**src/rtl/kb_mailbox_writer_pkg.sv**
```systemverilog
// Shared types, field positions and the mailbox word formatter for kb_mailbox_writer.
// The mailbox word is {16'h0, seq[3:0], 3'b000, valid, code[7:0]}.
package kb_mbox_pkg;

    typedef enum logic [1:0] {
        IDLE  = 2'd0,
        WRITE = 2'd1,
        HOLD  = 2'd2
    } state_t;

    localparam int         VALID_BIT  = 8;
    localparam int         SEQ_LSB    = 12;
    localparam int         SEQ_W      = 4;
    localparam logic [7:0] BREAK_CODE = 8'hF0;

    typedef struct packed {
        state_t           state;
        logic [SEQ_W-1:0] seq;
    } kb_dbg_t;

    // The valid bit keeps the word nonzero even for scan code 8'h00.
    function automatic logic [31:0] fmt_mbox(input logic [SEQ_W-1:0] seq, input logic [7:0] code);
        logic [31:0] word;
        word                     = 32'h0;
        word[7:0]                = code;
        word[VALID_BIT]          = 1'b1;
        word[SEQ_LSB +: SEQ_W]   = seq;
        return word;
    endfunction

endpackage

```
**src/rtl/kb_mailbox_writer_if.sv**
```systemverilog
// Bundle of the scan-code input, mailbox readback and memory write port of kb_mailbox_writer.
// master = the mailbox writer, slave = the decoder / memory / CPU side.
interface kb_mailbox_writer_if #(
    parameter int FIFO_DEPTH = 4
) ();
    import kb_mbox_pkg::*;

    localparam int CNT_W = $clog2(FIFO_DEPTH) + 1;

    // key_valid is a one-cycle strobe with no ready: every strobe is taken, and a key
    // that finds the buffer full is dropped and flagged in overflow. we_kb is a one-cycle
    // write with no acknowledge; memory commits data_kb on the edge that ends the pulse.
    logic             key_valid;
    logic [7:0]       key_code;
    logic [31:0]      code_key;
    logic             ovf_clr;
    logic             we_kb;
    logic [31:0]      addr_kb;
    logic [31:0]      data_kb;
    logic [CNT_W-1:0] fifo_count;
    logic             fifo_full;
    logic             overflow;
    logic             busy;
    kb_dbg_t          dbg;

    modport master (
        input  key_valid, key_code, code_key, ovf_clr,
        output we_kb, addr_kb, data_kb, fifo_count, fifo_full, overflow, busy, dbg
    );

    modport slave (
        output key_valid, key_code, code_key, ovf_clr,
        input  we_kb, addr_kb, data_kb, fifo_count, fifo_full, overflow, busy, dbg
    );

endinterface

```
**src/rtl/kb_mailbox_writer_fifo.sv**
```systemverilog
// Small synchronous FIFO for scan codes; DEPTH must be a power of two so pointers wrap naturally.
// A push into a full FIFO is accepted when a pop happens in the same cycle.
module kb_fifo #(
    parameter  int DEPTH = 4,
    parameter  int W     = 8,
    localparam int AW    = $clog2(DEPTH),
    localparam int CNT_W = AW + 1
) (
    input  logic             clk,
    input  logic             rst,
    input  logic             push,
    input  logic             pop,
    input  logic [W-1:0]     din,
    output logic [W-1:0]     dout,
    output logic [CNT_W-1:0] count,
    output logic             full,
    output logic             empty
);
    logic [W-1:0]  mem [DEPTH];
    logic [AW-1:0] wr_ptr;
    logic [AW-1:0] rd_ptr;
    logic          do_push;
    logic          do_pop;

    assign empty   = (count == '0);
    assign full    = (count == CNT_W'(DEPTH));
    assign do_pop  = pop && !empty;
    assign do_push = push && (!full || do_pop);
    assign dout    = mem[rd_ptr];

    always_ff @(posedge clk or negedge rst) begin
        if (!rst) begin
            wr_ptr <= '0;
            rd_ptr <= '0;
            count  <= '0;
        end else begin
            if (do_push) wr_ptr <= wr_ptr + AW'(1);
            if (do_pop)  rd_ptr <= rd_ptr + AW'(1);
            case ({do_push, do_pop})
                2'b10:   count <= count + CNT_W'(1);
                2'b01:   count <= count - CNT_W'(1);
                default: ;
            endcase
        end
    end

    always_ff @(posedge clk) begin
        if (do_push) mem[wr_ptr] <= din;
    end

endmodule

```
**src/rtl/kb_mailbox_writer.sv**
```systemverilog
// Keyboard-side mailbox writer: buffers scan codes and writes one at a time into the mailbox
// word once the CPU has cleared it. Optional break-code filtering under KB_BREAK_FILTER_EN.
module kb_mailbox_writer
    import kb_mbox_pkg::*;
#(
    parameter logic [31:0] MBOX_ADDR  = 32'h0000_00F0,
    parameter int          FIFO_DEPTH = 4
) (
    input  logic                 clk,
    input  logic                 rst,
    kb_mailbox_writer_if.master  mb
);
    localparam int CNT_W = $clog2(FIFO_DEPTH) + 1;

    state_t           state;
    logic [SEQ_W-1:0] seq;
    logic             we_r;
    logic [31:0]      data_r;
    logic             ovf_r;

    logic             push;
    logic             pop;
    logic             drop;
    logic             mbox_free;
    logic [7:0]       head;
    logic [CNT_W-1:0] count;
    logic             fifo_full;
    logic             fifo_empty;

`ifdef KB_BREAK_FILTER_EN
    // F0 arms a one-shot skip that swallows the released key's code that follows it.
    logic skip;

    always_ff @(posedge clk or negedge rst) begin
        if (!rst) begin
            skip <= 1'b0;
        end else if (mb.key_valid) begin
            skip <= skip ? 1'b0 : (mb.key_code == BREAK_CODE);
        end
    end

    assign push = mb.key_valid && !skip && (mb.key_code != BREAK_CODE);
`else
    assign push = mb.key_valid;
`endif

    assign pop       = (state == WRITE);
    assign drop      = push && fifo_full && !pop;
    assign mbox_free = (mb.code_key == 32'h0);

    kb_fifo #(
        .DEPTH (FIFO_DEPTH),
        .W     (8)
    ) u_fifo (
        .clk   (clk),
        .rst   (rst),
        .push  (push),
        .pop   (pop),
        .din   (mb.key_code),
        .dout  (head),
        .count (count),
        .full  (fifo_full),
        .empty (fifo_empty)
    );

    // HOLD gives the memory one edge to commit, so IDLE never acts on the pre-write code_key.
    always_ff @(posedge clk or negedge rst) begin
        if (!rst) begin
            state  <= IDLE;
            we_r   <= 1'b0;
            data_r <= 32'h0;
            seq    <= '0;
        end else begin
            if (!fifo_empty) data_r <= fmt_mbox(seq, head);
            case (state)
                IDLE: begin
                    if (!fifo_empty && mbox_free) begin
                        state <= WRITE;
                        we_r  <= 1'b1;
                    end
                end
                WRITE: begin
                    state <= HOLD;
                    we_r  <= 1'b0;
                    seq   <= seq + SEQ_W'(1);
                end
                HOLD: begin
                    state <= IDLE;
                end
                default: begin
                    state <= IDLE;
                    we_r  <= 1'b0;
                end
            endcase
        end
    end

    // A new drop outranks a clear in the same cycle.
    always_ff @(posedge clk or negedge rst) begin
        if (!rst) begin
            ovf_r <= 1'b0;
        end else if (drop) begin
            ovf_r <= 1'b1;
        end else if (mb.ovf_clr) begin
            ovf_r <= 1'b0;
        end
    end

    assign mb.we_kb      = we_r;
    assign mb.addr_kb    = MBOX_ADDR;
    assign mb.data_kb    = data_r;
    assign mb.fifo_count = count;
    assign mb.fifo_full  = fifo_full;
    assign mb.overflow   = ovf_r;
    assign mb.busy       = (state != IDLE);
    assign mb.dbg        = '{state: state, seq: seq};

endmodule

```
**src/flat_wrapper.sv**
```systemverilog
// flat-port wrapper written by rule: the top's interface ports become plain ports
module kb_mailbox_writer_flat import kb_mbox_pkg::*;
#(
    parameter logic [31:0] MBOX_ADDR  = 32'h0000_00F0,
    parameter int          FIFO_DEPTH = 4
)
  (clk, rst, mb_key_valid, mb_key_code, mb_code_key, mb_ovf_clr, mb_we_kb, mb_addr_kb, mb_data_kb, mb_fifo_count, mb_fifo_full, mb_overflow, mb_busy, mb_dbg);
  kb_mailbox_writer_if #(.FIFO_DEPTH(FIFO_DEPTH)) mb_i ();
  input  logic clk;
  input  logic rst;
  input wire logic [$bits(mb_i.key_valid)-1:0] mb_key_valid;
  input wire logic [$bits(mb_i.key_code)-1:0] mb_key_code;
  input wire logic [$bits(mb_i.code_key)-1:0] mb_code_key;
  input wire logic [$bits(mb_i.ovf_clr)-1:0] mb_ovf_clr;
  output wire logic [$bits(mb_i.we_kb)-1:0] mb_we_kb;
  output wire logic [$bits(mb_i.addr_kb)-1:0] mb_addr_kb;
  output wire logic [$bits(mb_i.data_kb)-1:0] mb_data_kb;
  output wire logic [$bits(mb_i.fifo_count)-1:0] mb_fifo_count;
  output wire logic [$bits(mb_i.fifo_full)-1:0] mb_fifo_full;
  output wire logic [$bits(mb_i.overflow)-1:0] mb_overflow;
  output wire logic [$bits(mb_i.busy)-1:0] mb_busy;
  output wire logic [$bits(mb_i.dbg)-1:0] mb_dbg;
  assign mb_i.key_valid = mb_key_valid;
  assign mb_i.key_code = mb_key_code;
  assign mb_i.code_key = mb_code_key;
  assign mb_i.ovf_clr = mb_ovf_clr;
  assign mb_we_kb = mb_i.we_kb;
  assign mb_addr_kb = mb_i.addr_kb;
  assign mb_data_kb = mb_i.data_kb;
  assign mb_fifo_count = mb_i.fifo_count;
  assign mb_fifo_full = mb_i.fifo_full;
  assign mb_overflow = mb_i.overflow;
  assign mb_busy = mb_i.busy;
  assign mb_dbg = mb_i.dbg;
  kb_mailbox_writer #(.MBOX_ADDR(MBOX_ADDR), .FIFO_DEPTH(FIFO_DEPTH)) u_core (.clk(clk), .rst(rst), .mb(mb_i));
endmodule
```
**config.mk**
```make
export PLATFORM = ihp-sg13g2
export DESIGN_NAME = kb_mailbox_writer_flat
export DESIGN_NICKNAME = d
export VERILOG_FILES = /design/src/rtl/kb_mailbox_writer_pkg.sv /design/src/rtl/kb_mailbox_writer_if.sv /design/src/rtl/kb_mailbox_writer_fifo.sv /design/src/rtl/kb_mailbox_writer.sv /design/src/flat_wrapper.sv
export SDC_FILE = /design/constraint.sdc
export NUM_CORES = 1
export LEC_CHECK = 0
export ABC_AREA = 0
export BUFFER_PORTS_ARGS = -buffer_cell sg13g2_buf_2
export CAP_MARGIN = 0
export CORE_MARGIN = 18
export CORE_UTILIZATION = 30
export CTS_CLUSTER_SIZE = 8
export DETAILED_ROUTE_END_ITERATION = 10
export SLEW_MARGIN = 20
export SYNTH_ARGS = -nofsm -noshare
export SYNTH_HDL_FRONTEND = slang
export SYNTH_SLANG_ARGS = --single-unit
```
**constraint.sdc**
```tcl
create_clock -name clk -period 1 [get_ports clk]
set_clock_uncertainty 0.15 [all_clocks]
set_input_delay 0.1 -clock clk [delete_from_list [all_inputs] [get_ports clk]]
set_output_delay 0.1 -clock clk [all_outputs]
set_load 0.005 [all_outputs]
```
== Yosys cells after proc, flatten, opt, wreduce, memory -nomap -nowiden ==
Memories as Yosys holds them, arrays and structs flattened. A register that Yosys moved wholly into a read port is not among the register bits.
Index checks and enable logic that the tools add are counted.
Operators by class
  add/sub/neg operators: 5
  equal/unequal tests: 6
  mux-type cells: 9
  bitwise operators: 1
  reductions and logical operators: 18
Operator list (count)
  32-bit zero test: 1
  3-bit one-hot mux with 2 select lines: 1
  2-bit nonzero test: 3
  1-bit logical AND: 5
  1-bit zero test: 5
  1-bit two-way mux: 5
  2-bit by 1-bit adder with 2-bit output (second input constant): 2
  4-bit by 1-bit adder with 4-bit output (second input constant): 1
  2-bit by 1-bit equality test with 1-bit output (second input constant): 2
  2-bit equality test (second input constant): 2
  2-bit one-hot mux with 2 select lines: 1
  3-bit by 1-bit adder with 3-bit output (second input constant): 1
  3-bit equality test (second input constant): 1
  3-bit zero test: 1
  3-bit by 1-bit subtractor with 3-bit output (second input constant): 1
  2-bit zero test: 1
  2-bit two-way mux: 1
  2-bit by 1-bit != test with 1-bit output (second input constant): 1
  1-bit one-hot mux with 2 select lines: 1
  2-bit AND reduction: 1
  1-bit logical OR: 1
  1-bit NOT: 1
Storage, ports and cells
  flip-flop bits (word level): 28
  memory bits (writable): 32
  bits of input ports: 44
  memories: 1
Memories
  u_core.u_fifo.mem: depth 4, width 8, rd ports 1, clocked after memory_dff 1, wr ports 1, RTL line kb_mailbox_writer_fifo.sv:19  | logic [W-1:0] mem [DEPTH];

== Depth between registers and ports, before layout ==
Gate-level depths: netlist of run 1.
  depth after elaboration: 7
  depth in mapped cells: 6

== By module ==
A second synthesis of run 1 with hierarchy kept.
Second synthesis, totals
  cells, all modules: 244
  area total of the unflattened synthesis: 5376.0 um^2
By module, submodules not included
  kb_fifo: instances 1, cells an instance 128, area each 3383.8 um^2, seq. area each 1910.6 um^2
  kb_mailbox_writer: instances 1, cells an instance 116, area each 1992.2 um^2, seq. area each 1028.8 um^2

== Worst setup path after synthesis of run 1 ==
OpenSTA, ideal clock, no wires.
  path type: flip-flop to flip-flop
  start: register u_core.state[1]
  end: memory u_core.u_fifo.mem[3][0]
  library setup time: 0.118 ns
  data arrival time: 0.840 ns
  setup slack: -0.107 ns
  stages on the path, launching flop included: 7
  path buffers: 2
  clock period less this slack: 1.107 ns
  cells stage by stage: dfrbpq_1 nand2b_2 nand3_1 buf_4 nand4_1 buf_4 mux2_1
On the way
  longest elaborated chain between the ends: 6
RTL lines
  from (decl): RTL line kb_mailbox_writer.sv:15  | state_t state;
  from (signal assigned): RTL line kb_mailbox_writer.sv:69  | state <= IDLE;
  from (signal assigned): RTL line kb_mailbox_writer.sv:78  | state <= WRITE;
  from (signal assigned): RTL line kb_mailbox_writer.sv:83  | state <= HOLD;
  2-bit by 1-bit equality test with 1-bit output: RTL line kb_mailbox_writer.sv:47  | assign pop = (state == WRITE);
  1-bit logical AND: RTL line kb_mailbox_writer_fifo.sv:27  | assign do_pop = pop && !empty;
  1-bit logical OR: RTL line kb_mailbox_writer_fifo.sv:28  | assign do_push = push && (!full || do_pop);
  1-bit logical AND: RTL line kb_mailbox_writer_fifo.sv:28
  1-bit two-way mux: RTL line kb_mailbox_writer_fifo.sv:48  | if (do_push) mem[wr_ptr] <= din;
  1-bit two-way mux (not written as such): RTL line kb_mailbox_writer_fifo.sv:48
  to (decl): RTL line kb_mailbox_writer_fifo.sv:19
No other way between the ends.

== Worst setup path after layout of run 1 ==
  start: register u_core.state[1]
  end: memory u_core.u_fifo.mem[2][7]
The elaborated chain is that of the path after synthesis.

==> impl_metrics.csv, run 1 <==
group,metric,value,unit
status,status,"finished, violations left",
status,violations,"hold timing, fanout limit, setup timing",
run,cap_violations,0,
global_route,grt_pass1_wl,16700,um
routing,drt_iter0_drc,108,
global_route,gr-total-overflow,0,
power_and_ir_drop,vdd_ir_drop_max,12.3,mV
global_route,grt_max_degree,17,
critical_path,critPathLaunchType,"flop",
floorplan,start_util,0.309,
critical_path,r2r_start,"u_core.state[1]",
critical_path,criticalPathCategory,"reg -> reg",
timing,setup_ws,-0.134,ns
timing,setup_tns,-3.75,ns
power_and_ir_drop,p_leak,0.657,uW
global_route,first_global_vias,2217,
clock_network,cts_buffer_depth,2,
timing,tightest_slew,0.192,ns
hold_path,holdCritPathClass,"in -> reg",
global_route,grt.total_usage,0.0546,
finish,syn2layout_area_growth,36.3,%
clock_network,cts.sinks,60,
floorplan,die_x,168,um
yosys,syn_inst,238,
routing,first_pass_iters,4,
clock_network,cts_tree,"done",
placement,place_ws,-0.153,ns
floorplan,boundaryPins,121,
yosys,syn_area_per_cell,21.8,um^2
critical_path,r2r_slack,-0.13,ns
placement,gp_congestion,0.554,
timing,rsz0062_at_grt,"yes",
floorplan,core-area,16800,um^2
timing,hold_viol_final,2,
floorplan,row_count,34,
critical_path,worst-path-max-fanout,8,
yosys,synth-simple-area-share,0.0893,
hold_path,hold_start,"mb_code_key[3]",
finish,drive_gt1_frac,0.283,
routing,viasPerCell,4.95,
routing,num_vias,1993,
clock_network,numCtsBuffers,17,
yosys,synth_comb_area_leader,"multiplexers",
yosys,syn-cell-area,5200,um^2
timing,min_period,1.13,ns
critical_path,cp.required,1.06,ns
finish,num_antenna_cells,0,
yosys,ys_ff_latch,60,
floorplan,die_y,168,um
yosys,ys_seq_area_frac,0.565,
floorplan,die-area,28100,um^2
floorplan,nWellTaps,0,
timing,layout_worst_path_cycle_share,1.13,
yosys,muxShareOfSynthArea,0.212,
placement,hpwl,8610,um
routing,post-route-drc-count,0,
timing,relSlewSlack,0.923,
timing,fmax,882,MHz
yosys,synth_compound_area_frac,0.00732,
routing,drt_wl_total,11100,um
finish,fill_cells,1015,
yosys,yosysWarnings,2,
timing,hold_slack,-0.159,ns
clock_network,cts_root_buf,"buf_4",
finish,nNetsFinal,435,
timing,setup_violations,43,
yosys,synth_xor_area_frac,0.0251,
yosys,synth.distinct_cells,29,
power_and_ir_drop,p_per_area,1230,nW/um^2
clock_network,htree_levels,4,
timing,slew_violations,0,
hold_path,whs_endpoint,"u_core.state[0]",
timing,drv_fanout,1,
hold_path,min_path_cells,4,
clock_network,clkSlewWorstSetupHoldPaths,0.03,ns
routing,ant_nets,0,
critical_path,rr_worst_depth,6,
global_route,antenna_found_initial,0,
clock_network,clock_latency,0.33,ns
placement,portBuffers,69,
critical_path,r2r_end,"u_core.u_fifo.mem[2][7]",
routing,wl_per_cell,27.7,um
critical_path,worstPathArrival,1.20,ns
critical_path,worstSetupEndpointType,"flop",
sequential cells by signal (all words and copies together) (netlist names):
name                  cells
u_core.u_fifo.mem        32
u_core.mb.data_kb        13
u_core.seq                4
u_core.u_fifo.count       3
u_core.state              2
u_core.u_fifo.rd_ptr      2
u_core.u_fifo.wr_ptr      2
u_core.mb.overflow        1
u_core.mb.we_kb           1
logic make-up (layout without fill, tap and decap cells):
family / after synthesis / count (layout)
compound gates: 4 / 4
mux: 52 / 52
xor+xnor: 9 / 9
flops: 60 / 60
simple gates: 46 / 46
buf+inv: 65 / 149
other cells: 2 / 83
what timing repair did:
action                                  4_1_cts  5_1_grt
endpoints found under the hold margin        42        2
cloned                                        0        0
hold buffers                                 13        1
resized for setup                            12        4
pin swaps                                     4        0
endpoints found under the setup margin       57       55
setup buffers                                 3        1
routing by layer:
metal   wire, um  share of wire  track usage  vias up
Metal5         0              0            0        -
Metal4       130          0.012            0        0
Metal3      5030           0.45       0.0891       36
Metal2      5980           0.54        0.135      874
Metal1         -              -            -     1083
cells in the final DEF (no fill, tap or decap), types with 8 or more instances in the layout:
cell type      count
mux2_1            44
inv_1              8
dlygate4sd3_1     13
buf_8             27
mux4_1             8
nand3_1            9
tielo             47
xnor2_1            8
dfrbpq_1          56
buf_1             23
tiehi             36
buf_2             74
cells in the mapped netlist:
cell type | instances | area share
a21oi_1 | 2 | 0.0035
a22oi_1 | 1 | 0.0021
and2_1 | 1 | 0.0017
buf_1 | 52 | 0.073
buf_2 | 2 | 0.0035
buf_4 | 6 | 0.017
dfrbpq_1 | 60 | 0.57
inv_1 | 5 | 0.0052
mux2_1 | 44 | 0.15
mux4_1 | 8 | 0.059
nand2_1 | 4 | 0.0056
nand2b_1 | 3 | 0.0052
nand2b_2 | 1 | 0.0028
nand3_1 | 9 | 0.016
nand3b_1 | 3 | 0.0073
nand4_1 | 7 | 0.015
nor2_1 | 3 | 0.0042
nor2b_1 | 1 | 0.0017
nor3_1 | 1 | 0.0017
nor3_2 | 1 | 0.0031
nor4_1 | 8 | 0.017
o21ai_1 | 1 | 0.0017
or2_1 | 2 | 0.0035
or3_1 | 1 | 0.0024
or4_1 | 1 | 0.0028
tiehi | 1 | 0.0014
tielo | 1 | 0.0014
xnor2_1 | 8 | 0.022
xor2_1 | 1 | 0.0028
how the worst max path moves through the flow:
stage	slack (ns)	from	depth (start not counted)	end
after floorplan	-0.08	u_core.state[1]	6	u_core.u_fifo.mem[3][0]
after CTS	-0.13	u_core.state[1]	6	u_core.u_fifo.mem[1][7]
after global placement	-0.15	u_core.u_fifo.count[0]	5	u_core.mb.we_kb
after global routing	-0.17	u_core.state[1]	6	u_core.u_fifo.mem[2][7]
final	-0.13	u_core.state[1]	6	u_core.u_fifo.mem[2][7]
after detailed placement	-0.15	u_core.state[1]	5	u_core.u_fifo.mem[2][7]
where the power goes:
group	internal (uW)	total [uW]	switching [uW]
clock	1330	2050	724
sequential	4500	4840	339
combinational	1230	1860	629
total	7060	8750	1690
metrics by stage:
step                      hold slack, ns  utilization  power [uW]  cell area (um^2)  instances
after floorplan                   0.0309            -        5950              5790        319
final                             -0.159        0.421        8750              7090        403
after global routing              -0.168        0.421        9150              7090        403
after CTS                         -0.175        0.418        8780              7040        401
after detailed placement           0.104        0.372        6590              6270        354
after global placement             0.107        0.372        6530              6270        354
worst max-delay path, stage by stage (launching register included):
cell,delay (ns)
dfrbpq_1,0.17
nand2b_2,0.11
nand3_1,0.05
buf_4,0.10
nand4_1,0.15
buf_8,0.14
mux2_1,0.14
layout make-up:
| cell class | count | area (um^2) | share of cell area |
|---|---|---|---|
| Multi-Input combinational cell | 111 | 1760 | 0.248 |
| Tie cell | 83 | 602 | 0.0850 |
| Sequential cell | 60 | 2950 | 0.416 |
| Clock buffer | 27 | 464 | 0.0655 |
| Inverter | 5 | 29.0 | 0.00410 |
| Clock inverter | 4 | 21.8 | 0.00307 |
| Timing Repair Buffer | 113 | 1270 | 0.179 |
Power figures use the tool's default switching activity.
==> run 2, diff against run 1 <==
- BUFFER_PORTS_ARGS: -buffer_cell sg13g2_buf_2 -> default
- DONT_BUFFER_PORTS: default -> 1
- SETUP_SLACK_MARGIN: default -> 0.2
==> run 2 against run 1 <==
Effect of this change: the run still ends with hold timing, fanout limit, setup timing unresolved; hold slack worse by 0.12 ns; highest routed layer unchanged; critical endpoint is now u_core.u_fifo.mem[3][4]; cell area is 6.3% lower; total power is 1.3% lower.
==> impl_metrics.csv, run 2 (synthesis results as in run 1) <==
group,metric,value,unit
status,status,"finished, violations left",
status,violations,"hold timing, fanout limit, setup timing",
clock_network,holdBufCountCts,11,
timing,min_period,1.11,ns
timing,slew_violations,0,
finish,design_area,6640,um^2
clock_network,cts.sinks,60,
clock_network,cts_tree,"done",
floorplan,die-area,28100,um^2
routing,wl_per_cell,29.6,um
finish,nNetsFinal,374,
routing,drt_iter0_drc,109,
routing,first_pass_iters,4,
clock_network,clkSlewWorstSetupHoldPaths,0.03,ns
critical_path,crit_buf_inv,2,
finish,largest_reg_flops,32,
global_route,antenna_found_initial,0,
timing,fmax,897,MHz
global_route,first_global_vias,1989,
finish,drive_gt1_frac,0.222,
finish,syn2layout_area_growth,27.7,%
hold_path,holdCritPathClass,"in -> async",
floorplan,core-area,16800,um^2
floorplan,boundaryPins,121,
timing,drv_fanout,1,
clock_network,htree_levels,4,
placement,portBuffers,0,
timing,layout_worst_path_cycle_share,1.11,
finish,final_cells,343,
critical_path,critPathTopFamily,"simple AND/OR/NAND/NOR gates",
critical_path,criticalPathCategory,"reg -> reg",
routing,drt_wl_total,10200,um
timing,hold_slack,-0.283,ns
power_and_ir_drop,power_switching,1620,uW
critical_path,cp_cell_sequence,"nand2b_2, nand3_1, buf_4, nand4_1, buf_8, mux2_1",
timing,setup_ws,-0.114,ns
finish,largest_register,"u_core.u_fifo.mem",
finish,fin_util,0.394,
placement,post_dp_cell_area,5590,um^2
clock_network,clock_latency,0.33,ns
timing,rsz0062_at_grt,"yes",
timing,tightest_slew,0.188,ns
floorplan,die_x,168,um
finish,fill_cells,1006,
floorplan,row_count,34,
critical_path,rr_worst_depth,6,
clock_network,cts_buffer_depth,2,
power_and_ir_drop,p_per_area,1300,nW/um^2
power_and_ir_drop,p_clk_frac,0.240,
critical_path,crit_cells,6,
power_and_ir_drop,p_int,7010,uW
critical_path,worstPathArrival,1.17,ns
finish,num_antenna_cells,0,
power_and_ir_drop,seqPwrFrac,0.567,
clock_network,cts_root_buf,"buf_4",
critical_path,critPathLaunchType,"flop",
routing,viasPerCell,5.25,
routing,num_vias,1801,
critical_path,slowest_delay,0.17,ns
timing,relSlewSlack,0.925,
critical_path,worstSetupEndpointType,"flop",
floorplan,start_util,0.309,
critical_path,crit_end,"u_core.u_fifo.mem[3][4]",
floorplan,nWellTaps,0,
global_route,grt_pass1_wl,14800,um
global_route,grt_max_degree,29,
timing,setup_violations,55,
critical_path,r2r_end,"u_core.u_fifo.mem[3][4]",
run,cap_violations,0,
power_and_ir_drop,p_comb_frac,0.193,
critical_path,r2r_slack,-0.11,ns
routing,ant_nets,0,
global_route,gr-total-overflow,0,
critical_path,cp-startpoint,"u_core.state[1]",
timing,hold_viol_final,68,
placement,placed_cells,286,
routing,post-route-drc-count,0,
finish,final_cell_mix,"tielo, mux2_1, dfrbpq_1",
critical_path,r2r_start,"u_core.state[1]",
clock_network,numCtsBuffers,17,
placement,gp_congestion,0.620,
power_and_ir_drop,swShare,0.188,
floorplan,die_y,168,um
critical_path,cp.required,1.06,ns
power_and_ir_drop,p_leak,0.686,uW
global_route,grt.total_usage,0.0488,
power_and_ir_drop,vdd_ir_drop_max,20.5,mV
placement,hpwl,7560,um
critical_path,worst-path-max-fanout,8,
finish,final_common_cell,"tielo",
placement,place_ws,-0.136,ns
critical_path,cp_slowest_cell,"dfrbpq_1",
[run 2: changes by cell type in the layout (fill, tap and decap cells not counted), moves of 2 or more]
cell           change
buf_2             -65
dfrbpq_1          -19
dfrbpq_2          +19
buf_1              +4
nand2_1            -3
nand2_2            +3
buf_4              +2
dlygate4sd3_1      -2
[run 2: how the worst min path moves through the flow]
stage	slack, ns	depth (start not counted)	end	start
2_1_floorplan	0.03	1	u_core.mb.overflow	mb_ovf_clr
3_3_place_gp	0.04	1	u_core.mb.overflow	mb_ovf_clr
3_5_place_dp	0.04	1	u_core.mb.overflow	mb_ovf_clr
4_1_cts	-0.28	0	u_core.mb.data_kb[15]	rst
5_1_grt	-0.31	0	u_core.mb.data_kb[8]	rst
6_report	-0.28	0	u_core.mb.data_kb[8]	rst
[run 2: worst reg2reg max path, stage delays in order (launching register included)]
cell	delay [ns]
dfrbpq_1	0.17
nand2b_2	0.11
nand3_1	0.05
buf_4	0.10
nand4_1	0.14
buf_8	0.14
mux2_1	0.14
[run 2: area by class of cell]
| type | count | area (um^2) | area share |
|---|---|---|---|
| clock inverters | 4 | 21.8 | 0.00328 |
| multi-input cells | 111 | 1770 | 0.267 |
| tie cells | 83 | 602 | 0.0907 |
| flip-flops and latches | 60 | 2980 | 0.449 |
| clock buffers | 28 | 472 | 0.0711 |
| repair buffers | 52 | 749 | 0.113 |
| inverters | 5 | 39.9 | 0.00601 |
[run 2: per-stage QoR]
step / power [uW] / TNS [ns]
final: 8640 / -3.84
after global routing: 9030 / -7.09
after CTS: 8660 / -4.02
after detailed placement: 6330 / -4.89
after global placement: 6290 / -3.72
after floorplan: 5970 / -2.37
[run 2: timing repair]
| item | CTS | global route |
|---|---|---|
| endpoints found under the setup margin | 80 | 86 |
| endpoints found under the hold margin | 68 | 68 |
| resized for setup | 46 | 8 |
| pin swaps | 18 | 12 |
| setup buffers | 13 | 1 |
[run 2: metal layers]
metal	up-vias	wire length [um]	global-route usage
Metal1	958	-	-
Metal5	-	0	0
Metal3	28	5090	0.0897
Metal4	0	126	0
Metal2	815	4940	0.107
[run 2: power groups by stage]
stage                     sequential (uW)  clock, uW  combinational (uW)
after floorplan                      4780          0                1190
after global placement               4900          0                1380
after detailed placement             4910          0                1420
after CTS                            4930       2080                1650
after global routing                 5010       2220                1810
final                                4900       2070                1670
